--- src/rtl/rom_pkg.sv ---
// Shared constants and types for the boot-ROM read-port arbiter.
package rom_pkg;
  localparam int          RSP_W        = 32;
  localparam logic [31:0] ROM_BASE_DEF = 32'hBFC0_0000;
  localparam int          ROM_SIZE_DEF = 4096;

  typedef enum logic {
    PORT_FETCH = 1'b0,
    PORT_DATA  = 1'b1
  } port_e;

  typedef struct packed {
    logic [RSP_W-1:0] data;
    logic             err;
  } rom_rsp_t;
endpackage

--- src/rtl/rom_rsp_slot.sv ---
// One-entry response register; a full slot may be reloaded in the cycle its consumer drains it.
module rom_rsp_slot
  import rom_pkg::*;
#(
  parameter int DATA_W = 32
) (
  input  logic              clk,
  input  logic              rst,
  input  logic              load,
  input  logic [DATA_W-1:0] load_data,
  input  logic              load_err,
  input  logic              rsp_ready,
  output logic              free,
  output logic              rsp_valid,
  output logic [DATA_W-1:0] rsp_data,
  output logic              rsp_err
);

  logic              vld_p1, vld_p1_d;
  logic [DATA_W-1:0] data_p1, data_p1_d;
  logic              err_p1, err_p1_d;

  always_comb begin
    vld_p1_d  = vld_p1;
    data_p1_d = data_p1;
    err_p1_d  = err_p1;
    if (vld_p1 && rsp_ready) begin
      vld_p1_d = 1'b0;
    end
    if (load) begin
      vld_p1_d  = 1'b1;
      data_p1_d = load_data;
      err_p1_d  = load_err;
    end
  end

  // Stage 1: registered response, cleared entirely on reset
  always_ff @(posedge clk) begin
    if (rst) begin
      vld_p1  <= 1'b0;
      data_p1 <= '0;
      err_p1  <= 1'b0;
    end else begin
      vld_p1  <= vld_p1_d;
      data_p1 <= data_p1_d;
      err_p1  <= err_p1_d;
    end
  end

  assign free      = !vld_p1 || rsp_ready;
  assign rsp_valid = vld_p1;
  assign rsp_data  = data_p1;
  assign rsp_err   = err_p1;

endmodule

--- src/rtl/rom_arbiter.sv ---
// Shares the single combinational ROM read port between fetch and data requesters.
module rom_arbiter
  import rom_pkg::*;
#(
  parameter int                       ADDRESS_WIDTH = 32,
  parameter logic [ADDRESS_WIDTH-1:0] ROM_BASE      = ROM_BASE_DEF,
  parameter int                       ROM_SIZE      = ROM_SIZE_DEF
) (
  input  logic                     clk,
  input  logic                     rst,
  input  logic                     f_req_valid,
  output logic                     f_req_ready,
  input  logic [ADDRESS_WIDTH-1:0] f_req_addr,
  output logic                     f_rsp_valid,
  input  logic                     f_rsp_ready,
  output logic [ADDRESS_WIDTH-1:0] f_rsp_data,
  output logic                     f_rsp_err,
  input  logic                     d_req_valid,
  output logic                     d_req_ready,
  input  logic [ADDRESS_WIDTH-1:0] d_req_addr,
  output logic                     d_rsp_valid,
  input  logic                     d_rsp_ready,
  output logic [ADDRESS_WIDTH-1:0] d_rsp_data,
  output logic                     d_rsp_err,
  output logic [ADDRESS_WIDTH-1:0] rom_addr,
  input  logic [ADDRESS_WIDTH-1:0] rom_dout
);

  // Last byte address at which a full 4-byte word still lies inside the window.
  localparam logic [ADDRESS_WIDTH-1:0] ROM_LAST = ROM_BASE + ADDRESS_WIDTH'(ROM_SIZE - 4);

  port_e                    prio_q, prio_d;
  logic                     f_free, d_free;
  logic                     f_elig, d_elig;
  logic                     grant_f, grant_d;
  logic [ADDRESS_WIDTH-1:0] sel_addr;
  logic                     addr_ok;
  logic [ADDRESS_WIDTH-1:0] ld_data;
  logic                     ld_err;

  always_comb begin
    f_elig   = f_req_valid && f_free && !rst;
    d_elig   = d_req_valid && d_free && !rst;
    grant_f  = f_elig && (!d_elig || prio_q == PORT_FETCH);
    grant_d  = d_elig && (!f_elig || prio_q == PORT_DATA);

    prio_d = prio_q;
    if (grant_f) begin
      prio_d = PORT_DATA;
    end else if (grant_d) begin
      prio_d = PORT_FETCH;
    end

    sel_addr = grant_d ? d_req_addr : f_req_addr;
    addr_ok  = (sel_addr >= ROM_BASE) && (sel_addr <= ROM_LAST);
    rom_addr = ((grant_f || grant_d) && addr_ok) ? sel_addr : ROM_BASE;
    ld_data  = addr_ok ? rom_dout : '0;
    ld_err   = !addr_ok;
  end

  // Stage 0 -> 1: round-robin pointer
  always_ff @(posedge clk) begin
    if (rst) begin
      prio_q <= PORT_FETCH;
    end else begin
      prio_q <= prio_d;
    end
  end

  assign f_req_ready = grant_f;
  assign d_req_ready = grant_d;

  rom_rsp_slot #(
    .DATA_W(ADDRESS_WIDTH)
  ) u_f_slot (
    .clk      (clk),
    .rst      (rst),
    .load     (grant_f),
    .load_data(ld_data),
    .load_err (ld_err),
    .rsp_ready(f_rsp_ready),
    .free     (f_free),
    .rsp_valid(f_rsp_valid),
    .rsp_data (f_rsp_data),
    .rsp_err  (f_rsp_err)
  );

  rom_rsp_slot #(
    .DATA_W(ADDRESS_WIDTH)
  ) u_d_slot (
    .clk      (clk),
    .rst      (rst),
    .load     (grant_d),
    .load_data(ld_data),
    .load_err (ld_err),
    .rsp_ready(d_rsp_ready),
    .free     (d_free),
    .rsp_valid(d_rsp_valid),
    .rsp_data (d_rsp_data),
    .rsp_err  (d_rsp_err)
  );

endmodule

--- config.mk ---
export PLATFORM = asap7
export DESIGN_NAME = rom_arbiter
export DESIGN_NICKNAME = d
export VERILOG_FILES = /design/src/rtl/rom_pkg.sv /design/src/rtl/rom_rsp_slot.sv /design/src/rtl/rom_arbiter.sv
export SDC_FILE = /design/constraint.sdc
export NUM_CORES = 1
export LEC_CHECK = 0
export BUFFER_PORTS_ARGS = -buffer_cell BUFx2_ASAP7_75t_R
export CAP_MARGIN = 10
export CORE_MARGIN = 2
export CORE_UTILIZATION = 46
export CORNER = BC
export CTS_CLUSTER_DIAMETER = 5
export DETAILED_ROUTE_END_ITERATION = 12
export PLACE_DENSITY_LB_ADDON = 0.3
export SLEW_MARGIN = 10
export SYNTH_ARGS = -nofsm -noshare
export SYNTH_HDL_FRONTEND = slang
export SYNTH_SLANG_ARGS = --single-unit
--- constraint.sdc ---
# times in ps, capacitances in fF
create_clock -name clk -period 310 [get_ports clk]
set_input_delay 15.5 -clock clk [delete_from_list [all_inputs] [get_ports clk]]
set_output_delay 15.5 -clock clk [all_outputs]
set_load 1 [all_outputs]
After elaboration in Yosys (flattened, before gate mapping). Cells that the tools add are included.

Flip-flop bits (word level): 69. Output and inout bits: 102.

$lt $le $gt $ge: 2. Muxes and demuxes: 9. Bitwise operators: 1. Reductions and logical operators: 24.

Operators by type and width (number): 2-to-1 mux 32 bit (3); >= comparator 32 bit, second input constant (1); less-or-equal comparator 32 bit, second input constant (1); logical AND 1 bit (10); zero test 1 bit (6); 2-to-1 mux 1 bit (6); nonzero test 2 bit (3); logical OR 1 bit (5); NOT 1 bit (1).

Depth between registers and ports, before layout. Gate-level depths: netlist (run 1).

Depth after elaboration: 12. Mapped depth: 9. Depth with buffers taken out: 7.

Hierarchy. Synthesis (run 1) repeated with hierarchy kept, for this count alone.

Cells, all modules: 508. Area total of the unflattened synthesis: 57.635 µm².

By module, submodules not included: rom_rsp_slot (instances 2, cells an instance 181, area an instance 22.205 µm², seq. area each 9.914 µm²); rom_arbiter (instances 1, cells an instance 146, area an instance 13.224 µm², seq. area each 0.292 µm²).

Worst setup path after synthesis (run 1). Ideal clock, no wire load.

Path type: register to output. Start point: register prio_q. End point: output port rom_addr[10]. Arrival: 216.9 ps. Required time: 294.5 ps. Setup slack: 77.6 ps. Cell stages (with the launch flop): 10. Buffers on the path: 2. Cells stage by stage: DFFHQNx1 OA211x2 OR3x1 BUFx6f INVx8 AND4x1 AOI21x1 OR3x2 BUFx12f NOR2x2.

Cells in the longest elaborated chain, start to end: 7.

RTL lines: start: declaration (line rom_arbiter.sv:32) `port_e prio_q, prio_d;`; start signal: assignment (line rom_arbiter.sv:66) `prio_q <= prio_d;`; logical OR 1 bit (line rom_arbiter.sv:45) `grant_d = d_elig && (!f_elig || prio_q == PORT_DATA);`; logical AND 1 bit (line rom_arbiter.sv:45); 2-to-1 mux 32 bit (line rom_arbiter.sv:54) `sel_addr = grant_d ? d_req_addr : f_req_addr;`; >= comparator 32 bit / less-or-equal comparator 32 bit (equally long branches) (line rom_arbiter.sv:55) `addr_ok = (sel_addr >= ROM_BASE) && (sel_addr <= ROM_LAST);`; logical AND 1 bit (line rom_arbiter.sv:55); logical AND 1 bit (line rom_arbiter.sv:56) `rom_addr = ((grant_f || grant_d) && addr_ok) ? sel_addr : ROM_BASE;`; 2-to-1 mux 32 bit * (line rom_arbiter.sv:56); end: declaration (line rom_arbiter.sv:25) `output logic [ADDRESS_WIDTH-1:0] rom_addr,`.

Mark *: on every way between the ends. The rest lies on a longest branch, timed or not.

Worst setup path after layout (run 1).
Start point: register prio_q. End point: output port rom_addr[6].

Same word-level chain as after synthesis.

==> results of run 1 <==
repair_timing:
| item | CTS | global route |
|---|---|---|
| cloned | 1 | 0 |
| setup buffers | 1 | 1 |
| gates resized for setup | 1 | 2 |
| hold buffers | 71 | 10 |
| endpoints found under the hold margin | 69 | 15 |
| pin swaps | 1 | 0 |
| setup endpoints to repair | 12 | 12 |
metal layers:
layer	GRT usage	wire length [um]	vias to the layer above
M5	0.0380	101	0
M6	0	0	0
M4	0.0714	237	96
M2	0.167	493	2125
M3	0.157	616	371
M7	0	0	-
M1	-	-	1646
logic make-up (layout without fill, tap and decap cells):
logic type | after synthesis | count (layout) | synth area share
buffers and inverters | 119 | 367 | 0.155
AOI/OAI and AO/OA | 91 | 91 | 0.250
DFF | 69 | 69 | 0.451
and+or+nand+nor | 60 | 61 | 0.141
other | 2 | 20 | 0.00196
critical path: cells and delay by family, from the launching register on:
family / cells / cell delay, ps
flops: 1 / 41
simple gates: 4 / 103
compound gates: 2 / 43
buf+inv: 2 / 39
power breakdown:
part	internal, mW	total [mW]	switching [mW]
clock network	0.156	0.292	0.136
registers	0.336	0.337	0.00139
logic	0.0533	0.0980	0.0447
total	0.545	0.727	0.182
path summary, 6_finish.rpt:
check	start	end	depth (start not counted)
worst max-delay path	prio_q$_SDFFE_PP0P_	rom_addr[6]	8
worst min-delay path	rom_dout[26]	u_d_slot.rsp_data[26]$_SDFFE_PP0P_	4
worst max register to register	prio_q$_SDFFE_PP0P_	u_d_slot.rsp_data[19]$_SDFFE_PP0P_	7
worst min register to register	u_f_slot.rsp_err$_SDFFE_PP0P_	u_f_slot.rsp_err$_SDFFE_PP0P_	1
synth_stat cells (all sizes together):
library cell | count | area, sq um
INV | 80 | 3.60
DFFHQN | 69 | 20.1
BUF | 39 | 3.32
AO22 | 32 | 4.20
AO32 | 32 | 3.73
NOR2 | 17 | 2.07
AND2 | 14 | 1.22
AOI21 | 13 | 1.52
AND4 | 9 | 0.919
NAND2 | 7 | 0.729
OA211 | 5 | 0.583
OR3 | 4 | 0.365
OA21 | 3 | 0.306
OR4 | 3 | 0.306
AND3 | 2 | 0.175
AND5 | 2 | 0.233
AOI211 | 2 | 0.350
OAI21 | 2 | 0.233
AO21 | 1 | 0.0875
AOI22 | 1 | 0.146
NAND3 | 1 | 0.160
OR5 | 1 | 0.117
TIEHI | 1 | 0.0437
TIELO | 1 | 0.0437
sequential cells by signal (all words and copies together), names as in the netlist:
register and count:
u_d_slot.rsp_valid 1, u_f_slot.rsp_data 32, u_f_slot.rsp_valid 1, prio_q 1, u_d_slot.rsp_err 1, u_d_slot.rsp_data 32
u_f_slot.rsp_err 1
metrics by stage:
| step | cells | worst slack, ps | utilization | hold slack (ps) |
|---|---|---|---|---|
| floorplan | 359 | 77.6 | - | 10.8 |
| global placement | 578 | 35.8 | 0.627 | 30.5 |
| detailed placement | 578 | 33.6 | 0.627 | 30.9 |
| CTS | 667 | 2.16 | 0.710 | 0.153 |
| global route | 678 | 6.32 | 0.719 | 0.0863 |
| finish | 678 | 16.5 | 0.719 | 3.04 |
area by class of cell:
| type | count | area, sq um | share of cell area |
|---|---|---|---|
| tap | 70 | 2.04 | 0.0307 |
| tie | 20 | 0.875 | 0.0132 |
| sequential | 69 | 20.1 | 0.303 |
| timing repair buffer | 271 | 19.9 | 0.299 |
| clock inverter | 4 | 0.569 | 0.00856 |
| multi-input combinational | 152 | 17.6 | 0.265 |
| clock buffer | 12 | 1.76 | 0.0265 |
| inverter | 80 | 3.60 | 0.0542 |
==> impl_metrics.yaml, run 1 <==
critical_path:
  slowest_delay_ps: 45
  reg2reg_slack_ps: 66
  startpoint_type: "flip-flop"
  cp_cell_sequence: "OA211x2, OR3x2, BUFx4f, NAND2x1, AOI22x1, OR3x4, NOR2x2, BUFx2"
  crit_arrival_ps: 278
  cp.required_ps: 295
  worst-setup-path-type: "reg2out"
  cp-end-kind: "output port"
  crit_slowest_cell: "OR3x4"
  cp_max_fo: 10
clock_network:
  path_clk_slew_ps: 29
  cts_sinks: 69
  cts_tree: "done"
  cts_root_buf: "BUFx2"
  cts_buffers: 9
  clk_path_buf_depth: 2
  cts_max_level: 3
  clkLatencyLatePin_ps: 45
synth:
  syn_area_sq_um: 44.6
  synth_cell_types: 30
  yosysWarnings: 1
  netlist_instances: 341
  synth_seq_cells: 69
  yosysSeqAreaShare: 0.451
  syn_area_per_cell_sq_um: 0.131
sta:
  final-max-slew-violation-count: 0
  fin_crit_sh: 0.947
  fin_skew_ps: 2.40
  hold_viol_final: 0
  tightest_slew_ps: 163
  setup_tns_ps: 0
  max-slew-margin-rel: 0.491
  fin_crit_ps: 293
  rsz0062_at_grt: "false"
  finalSetupViolations: 0
  max_freq_ghz: 3.41
final_layout:
  final_common_cell: "BUFx2"
  layout_common_cells: "BUFx2, INVx1, DFFHQNx1"
  area_growth_pct: 49.1
  drive_gt1_frac: 0.535
  diodes: 0
  layout.nets: 705
  nFillCells: 454
  design_area_sq_um: 66.5
global_routing:
  grt_pass1_vias: 4040
  overflow: 0
  grt_pass1_wl_um: 2150
  grt_usage: 0.0875
  grt_max_degree: 36
routing:
  wl_per_cell_um: 2.14
  finalWirelength_um: 1450
  drc_errors: 0
  firstDrtPassIters: 3
  ant_nets: 0
  drt_iter0_drc: 99
  viasPerCell: 6.25
  vias: 4238
floorplan:
  dieArea_sq_um: 192
  die-width_um: 13.8
  io_pins: 204
  fp.dieH_um: 13.8
  start_util: 0.483
  design.core.area_sq_um: 92.4
  num_rows: 35
power:
  p_leak_nw: 40.0
  p_total_uw: 727
  p_per_area_nw_per_um2: 10900
  max-vdd-ir-drop_mv: 4.74
run:
  drv_cap: 0
run_status:
  outcome: "finished, final reports clean"
placement:
  placed_area_sq_um: 57.9
  port_buffers: 183
  routabilityCongestion: 0.567
  place_hpwl_um: 1090
hold_path:
  hp-class: "in2reg"
(Power assumes the default switching activity.)
==> run 2: changes to the inputs <==
--- a/config.mk
+++ b/config.mk
@@ -8,7 +8,7 @@
 export BUFFER_PORTS_ARGS = -buffer_cell BUFx2_ASAP7_75t_R
 export CAP_MARGIN = 10
 export CORE_MARGIN = 2
-export CORE_UTILIZATION = 46
+export CORE_UTILIZATION = 30
 export CORNER = BC
 export CTS_CLUSTER_DIAMETER = 5
 export DETAILED_ROUTE_END_ITERATION = 12
==> constraint.sdc (replaced) <==
# times in ps, capacitances in fF
create_clock -name clk -period 310 [get_ports clk]
set_input_delay 31 -clock clk [delete_from_list [all_inputs] [get_ports clk]]
set_output_delay 31 -clock clk [all_outputs]
set_load 1 [all_outputs]
==> run 2 against run 1 <==
Count of clock-buffer cells in the layout rose by 3. Worst hold slack improved by 3.4 ps. Clock skew rose by 0.24 ps. Final area decreased by 2.3%. Utilization is 27 points lower. Critical path depth up 1. Register-to-register slack worse by 2 ps. First-iteration DRC count up 42%. Sequential power is essentially flat. Via count down 6.6%. Largest power group is now the clock network.
==> impl_metrics.yaml, run 2 (synthesis results as in run 1) <==
final_layout:
  drive_gt1_frac: 0.504
  layout_common_cells: "BUFx2, INVx1, DFFHQNx1"
  area_growth_pct: 45.6
  layout.nets: 667
  final_common_cell: "BUFx2"
  instances_no_fill: 658
  fin_util: 0.452
  design_area_sq_um: 64.9
  diodes: 0
critical_path:
  cp-end-kind: "output port"
  rr_startpoint: "u_d_slot.rsp_valid$_SDFFE_PP0P_"
  crit_arrival_ps: 272
  cp-startpoint: "prio_q$_SDFFE_PP0P_"
  startpoint_type: "flip-flop"
  reg2reg_slack_ps: 65
  cp.required_ps: 279
  worst-setup-path-type: "reg2out"
  cp_max_fo: 8
floorplan:
  fp.dieH_um: 16.2
  start_util: 0.310
  design.core.area_sq_um: 144
  dieArea_sq_um: 262
  die-width_um: 16.2
  io_pins: 204
  num_rows: 44
global_routing:
  overflow: 0
  grt_pass1_wl_um: 2120
  grt_pass1_vias: 3811
  grt_max_degree: 36
  grt_usage: 0.0644
placement:
  routabilityCongestion: 0.579
  port_buffers: 183
  place_hpwl_um: 1110
  post-place-ws_ps: 14.6
  dp_cells: 596
  placed_area_sq_um: 58.4
sta:
  max-slew-margin-rel: 0.466
  setup_tns_ps: 0
  fin_ws_ps: 7.17
  hold_slack_ps: 6.43
  final-max-slew-violation-count: 0
  hold_viol_final: 0
  fin_crit_sh: 0.977
  max_freq_ghz: 3.30
  fin_skew_ps: 2.65
  fin_crit_ps: 303
  finalSetupViolations: 0
  tightest_slew_ps: 171
routing:
  finalWirelength_um: 1440
  vias: 3958
  wl_per_cell_um: 2.19
  ant_nets: 0
  drc_errors: 0
  viasPerCell: 6.02
  firstDrtPassIters: 4
  drt_iter0_drc: 141
power:
  p_total_uw: 783
  netSwitchingPower_uw: 172
  p_per_area_nw_per_um2: 12100
  combPwrFrac: 0.115
  p_leak_nw: 40.0
  clockPowerShare: 0.454
  max-vdd-ir-drop_mv: 3.92
  power.internal_uw: 610
  swShare: 0.220
  p_seq_frac: 0.432
hold_path:
  min_from: "rom_dout[27]"
  hp-class: "in2reg"
run_status:
  outcome: "finished, final reports clean"
clock_network:
  cts_max_level: 3
  cts_sinks: 69
  cts_root_buf: "BUFx4"
  clkLatencyLatePin_ps: 47
  cts_buffers: 9
  clk_path_buf_depth: 2
  path_clk_slew_ps: 19
  cts_tree: "done"
run:
  drv_cap: 0
[run 2: timing repair]
action,in CTS,in global routing
endpoints found under the setup margin,12,12
gates cloned,0,0
setup buffers,5,7
gates resized for setup,2,2
hold buffers,34,0
pin swaps,2,6
endpoints found under the hold margin,66,0
[run 2: critical path, stage by stage, from the launching register on]
cell and delay (ps):
DFFHQNx1 38, OA211x2 28, OR3x2 34, INVx8 8, AND4x1 25, AOI21x1 8
OR3x4 37, BUFx12f 18, NOR2x2 8, BUFx2 15
[run 2: area by class of cell]
class	instances	area, sq um
fillers	741	78.8
well taps	88	2.57
inverters	80	3.60
tie cells	20	0.875
repair buffers	234	17.6
multi-input cells	151	17.5
flip-flops and latches	69	20.1
clock inverters	1	0.117
clock buffers	15	2.57
[run 2: final timing paths]
| path | end | cells past startpoint |
|---|---|---|
| max reg2reg | u_f_slot.rsp_data[2]$_SDFFE_PP0P_ | 6 |
| min | u_f_slot.rsp_data[27]$_SDFFE_PP0P_ | 3 |
| min reg2reg | u_f_slot.rsp_err$_SDFFE_PP0P_ | 1 |
| max | rom_addr[6] | 9 |
[run 2: routing by layer]
layer	GRT usage	vias up	wire [um]
M7	0	-	0
M1	-	1568	-
M6	0	0	0
M2	0.123	1957	518
M5	0.0321	0	109
M3	0.109	330	561
M4	0.0566	103	250
[run 2: power groups by stage]
stage | Sequential [mW] | Clock (mW) | Combinational (mW)
detailed placement | 0.351 | 0 | 0.0738
global route | 0.337 | 0.370 | 0.0942
finish | 0.338 | 0.355 | 0.0897
global placement | 0.351 | 0 | 0.0733
floorplan | 0.351 | 0 | 0.0413
CTS | 0.338 | 0.362 | 0.0860
==> run 3: changes to the inputs <==
--- a/config.mk
+++ b/config.mk
@@ -7,11 +7,13 @@
 export LEC_CHECK = 0
 export BUFFER_PORTS_ARGS = -buffer_cell BUFx2_ASAP7_75t_R
 export CAP_MARGIN = 10
-export CORE_MARGIN = 2
+export CORE_MARGIN = 1.2
 export CORE_UTILIZATION = 30
 export CORNER = BC
+export CTS_BUF_LIST = BUFx8_ASAP7_75t_R
 export CTS_CLUSTER_DIAMETER = 5
 export DETAILED_ROUTE_END_ITERATION = 12
+export GPL_ROUTABILITY_DRIVEN = 0
 export PLACE_DENSITY_LB_ADDON = 0.3
 export SLEW_MARGIN = 10
 export SYNTH_ARGS = -nofsm -noshare
==> run 3 against run 2 <==
Global-route usage is 0.40 points higher. Highest routed layer unchanged. Routed wire length is 16% lower. Final area is 6.4% lower. Clock skew is 0.69 ps lower. Power is 12% lower. Sequential cell count stayed put.
==> impl_metrics.yaml, run 3 (synthesis results as in run 1) <==
run_status:
  outcome: "finished, final reports clean"
sta:
  fin_skew_ps: 1.96
  max-slew-margin-rel: 0.444
  hold_viol_final: 0
  hold_slack_ps: 3.03
  tightest_slew_ps: 178
  fin_crit_sh: 0.961
  setup_tns_ps: 0
  finalSetupViolations: 0
  rsz0062_at_grt: "false"
  max_freq_ghz: 3.36
  fin_ws_ps: 12.1
  final-max-slew-violation-count: 0
  fin_crit_ps: 298
placement:
  place_hpwl_um: 936
  post-place-ws_ps: 14.6
  port_buffers: 183
  dp_cells: 594
  placed_area_sq_um: 58.2
hold_path:
  hp-class: "in2reg"
final_layout:
  drive_gt1_frac: 0.456
  design_area_sq_um: 60.8
  seqCellArea_sq_um: 20.1
  layout_common_cells: "BUFx2, INVx1, DFFHQNx1"
  fin_util: 0.423
  multi_input_comb_area_sq_um: 17.6
  instances_no_fill: 614
  final_common_cell: "BUFx2"
  area_growth_pct: 36.3
  nFillCells: 729
  diodes: 0
  layout.nets: 623
run:
  drv_cap: 0
clock_network:
  cts_root_buf: "BUFx8"
  cts_sinks: 69
  clk_path_buf_depth: 2
  clkLatencyLatePin_ps: 40
  path_clk_slew_ps: 12
  cts_buffers: 9
  cts_tree: "done"
  hold_buffers: 0
  cts_max_level: 3
routing:
  viasPerCell: 6.22
  drc_errors: 0
  wl_per_cell_um: 1.98
  firstDrtPassIters: 3
  ant_nets: 0
  drt_iter0_drc: 71
  finalWirelength_um: 1210
  vias: 3819
power:
  clockPowerShare: 0.401
  p_seq_frac: 0.491
  power.internal_uw: 528
  swShare: 0.238
  p_leak_nw: 36.3
  p_total_uw: 692
  max-vdd-ir-drop_mv: 3.02
  combPwrFrac: 0.108
  p_per_area_nw_per_um2: 11400
  netSwitchingPower_uw: 165
floorplan:
  die-width_um: 14.6
  dieArea_sq_um: 213
  num_rows: 44
  start_util: 0.310
  io_pins: 204
  fp.dieH_um: 14.6
  design.core.area_sq_um: 144
critical_path:
  cp_max_fo: 18
  startpoint_type: "flip-flop"
  worst-setup-path-type: "reg2out"
  crit_slowest_cell: "OR3x4"
  slowest_delay_ps: 43
  cp.required_ps: 279
  crit_arrival_ps: 267
  cp-end-kind: "output port"
  cp_cell_sequence: "OA211x2, OR3x2, INVx8, AND4x1, AOI21x1, OR3x4, NOR2x1, BUFx2"
global_routing:
  overflow: 0
  grt_max_degree: 36
  grt_usage: 0.0684
  grt_pass1_wl_um: 1840
  grt_pass1_vias: 3738
-- run 3: cell count changes in the layout (fill, tap and decap cells not counted), moves of 3 or more --
cell,before,now
BUFx4,9,0
BUFx3,14,6
BUFx8,0,10
INVx1,79,82
BUFx12,3,0
BUFx2,218,183
-- run 3: area by class of cell --
type / instances / share of cell area
Sequential cell: 69 / 0.331
Multi-Input combinational cell: 152 / 0.290
Timing Repair Buffer: 189 / 0.228
Inverter: 80 / 0.0593
Tap cell: 88 / 0.0422
Clock buffer: 10 / 0.0288
Tie cell: 20 / 0.0144
Clock inverter: 6 / 0.00624
-- run 3: power groups by stage --
stage	clock network (mW)	registers [mW]	logic, mW
2_1_floorplan	0	0.351	0.0413
3_3_place_gp	0	0.351	0.0723
3_5_place_dp	0	0.351	0.0728
4_1_cts	0.283	0.340	0.0740
5_1_grt	0.294	0.340	0.0790
6_report	0.278	0.340	0.0748
-- run 3: layer usage --
metal  vias to the layer above  global-route usage  wire length [um]
M5                           0              0.0348                96
M3                         328               0.119               486
M7                           -                   0                 0
M6                           0                   0                 0
M4                         105              0.0549               204
M1                        1482                   -                 -
M2                        1904               0.132               426
-- run 3: final timing paths --
kind,start,to,slack [ps],cells after the start
setup / recovery,u_f_slot.rsp_valid$_SDFFE_PP0P_,rom_addr[0],12,8
hold / removal,rom_dout[11],u_d_slot.rsp_data[11]$_SDFFE_PP0P_,3,2
setup reg to reg,u_f_slot.rsp_valid$_SDFFE_PP0P_,u_f_slot.rsp_data[4]$_SDFFE_PP0P_,69,8
hold reg to reg,u_f_slot.rsp_err$_SDFFE_PP0P_,u_f_slot.rsp_err$_SDFFE_PP0P_,41,1
-- run 3: repair_timing --
action / 4_1_cts / 5_1_grt
setup endpoints to repair: 12 / 12
setup buffers: 1 / 2
gates resized for setup: 2 / 0
pin swaps: 1 / 1
gates cloned: 1 / 0
-- run 3: worst max-delay path, delay by kind of cell, from the launching register on --
family	cells	cell delay, ps
buffers and inverters	2	28
and+or+nand+nor	4	115
AOI/OAI and AO/OA	2	36
DFF	1	43
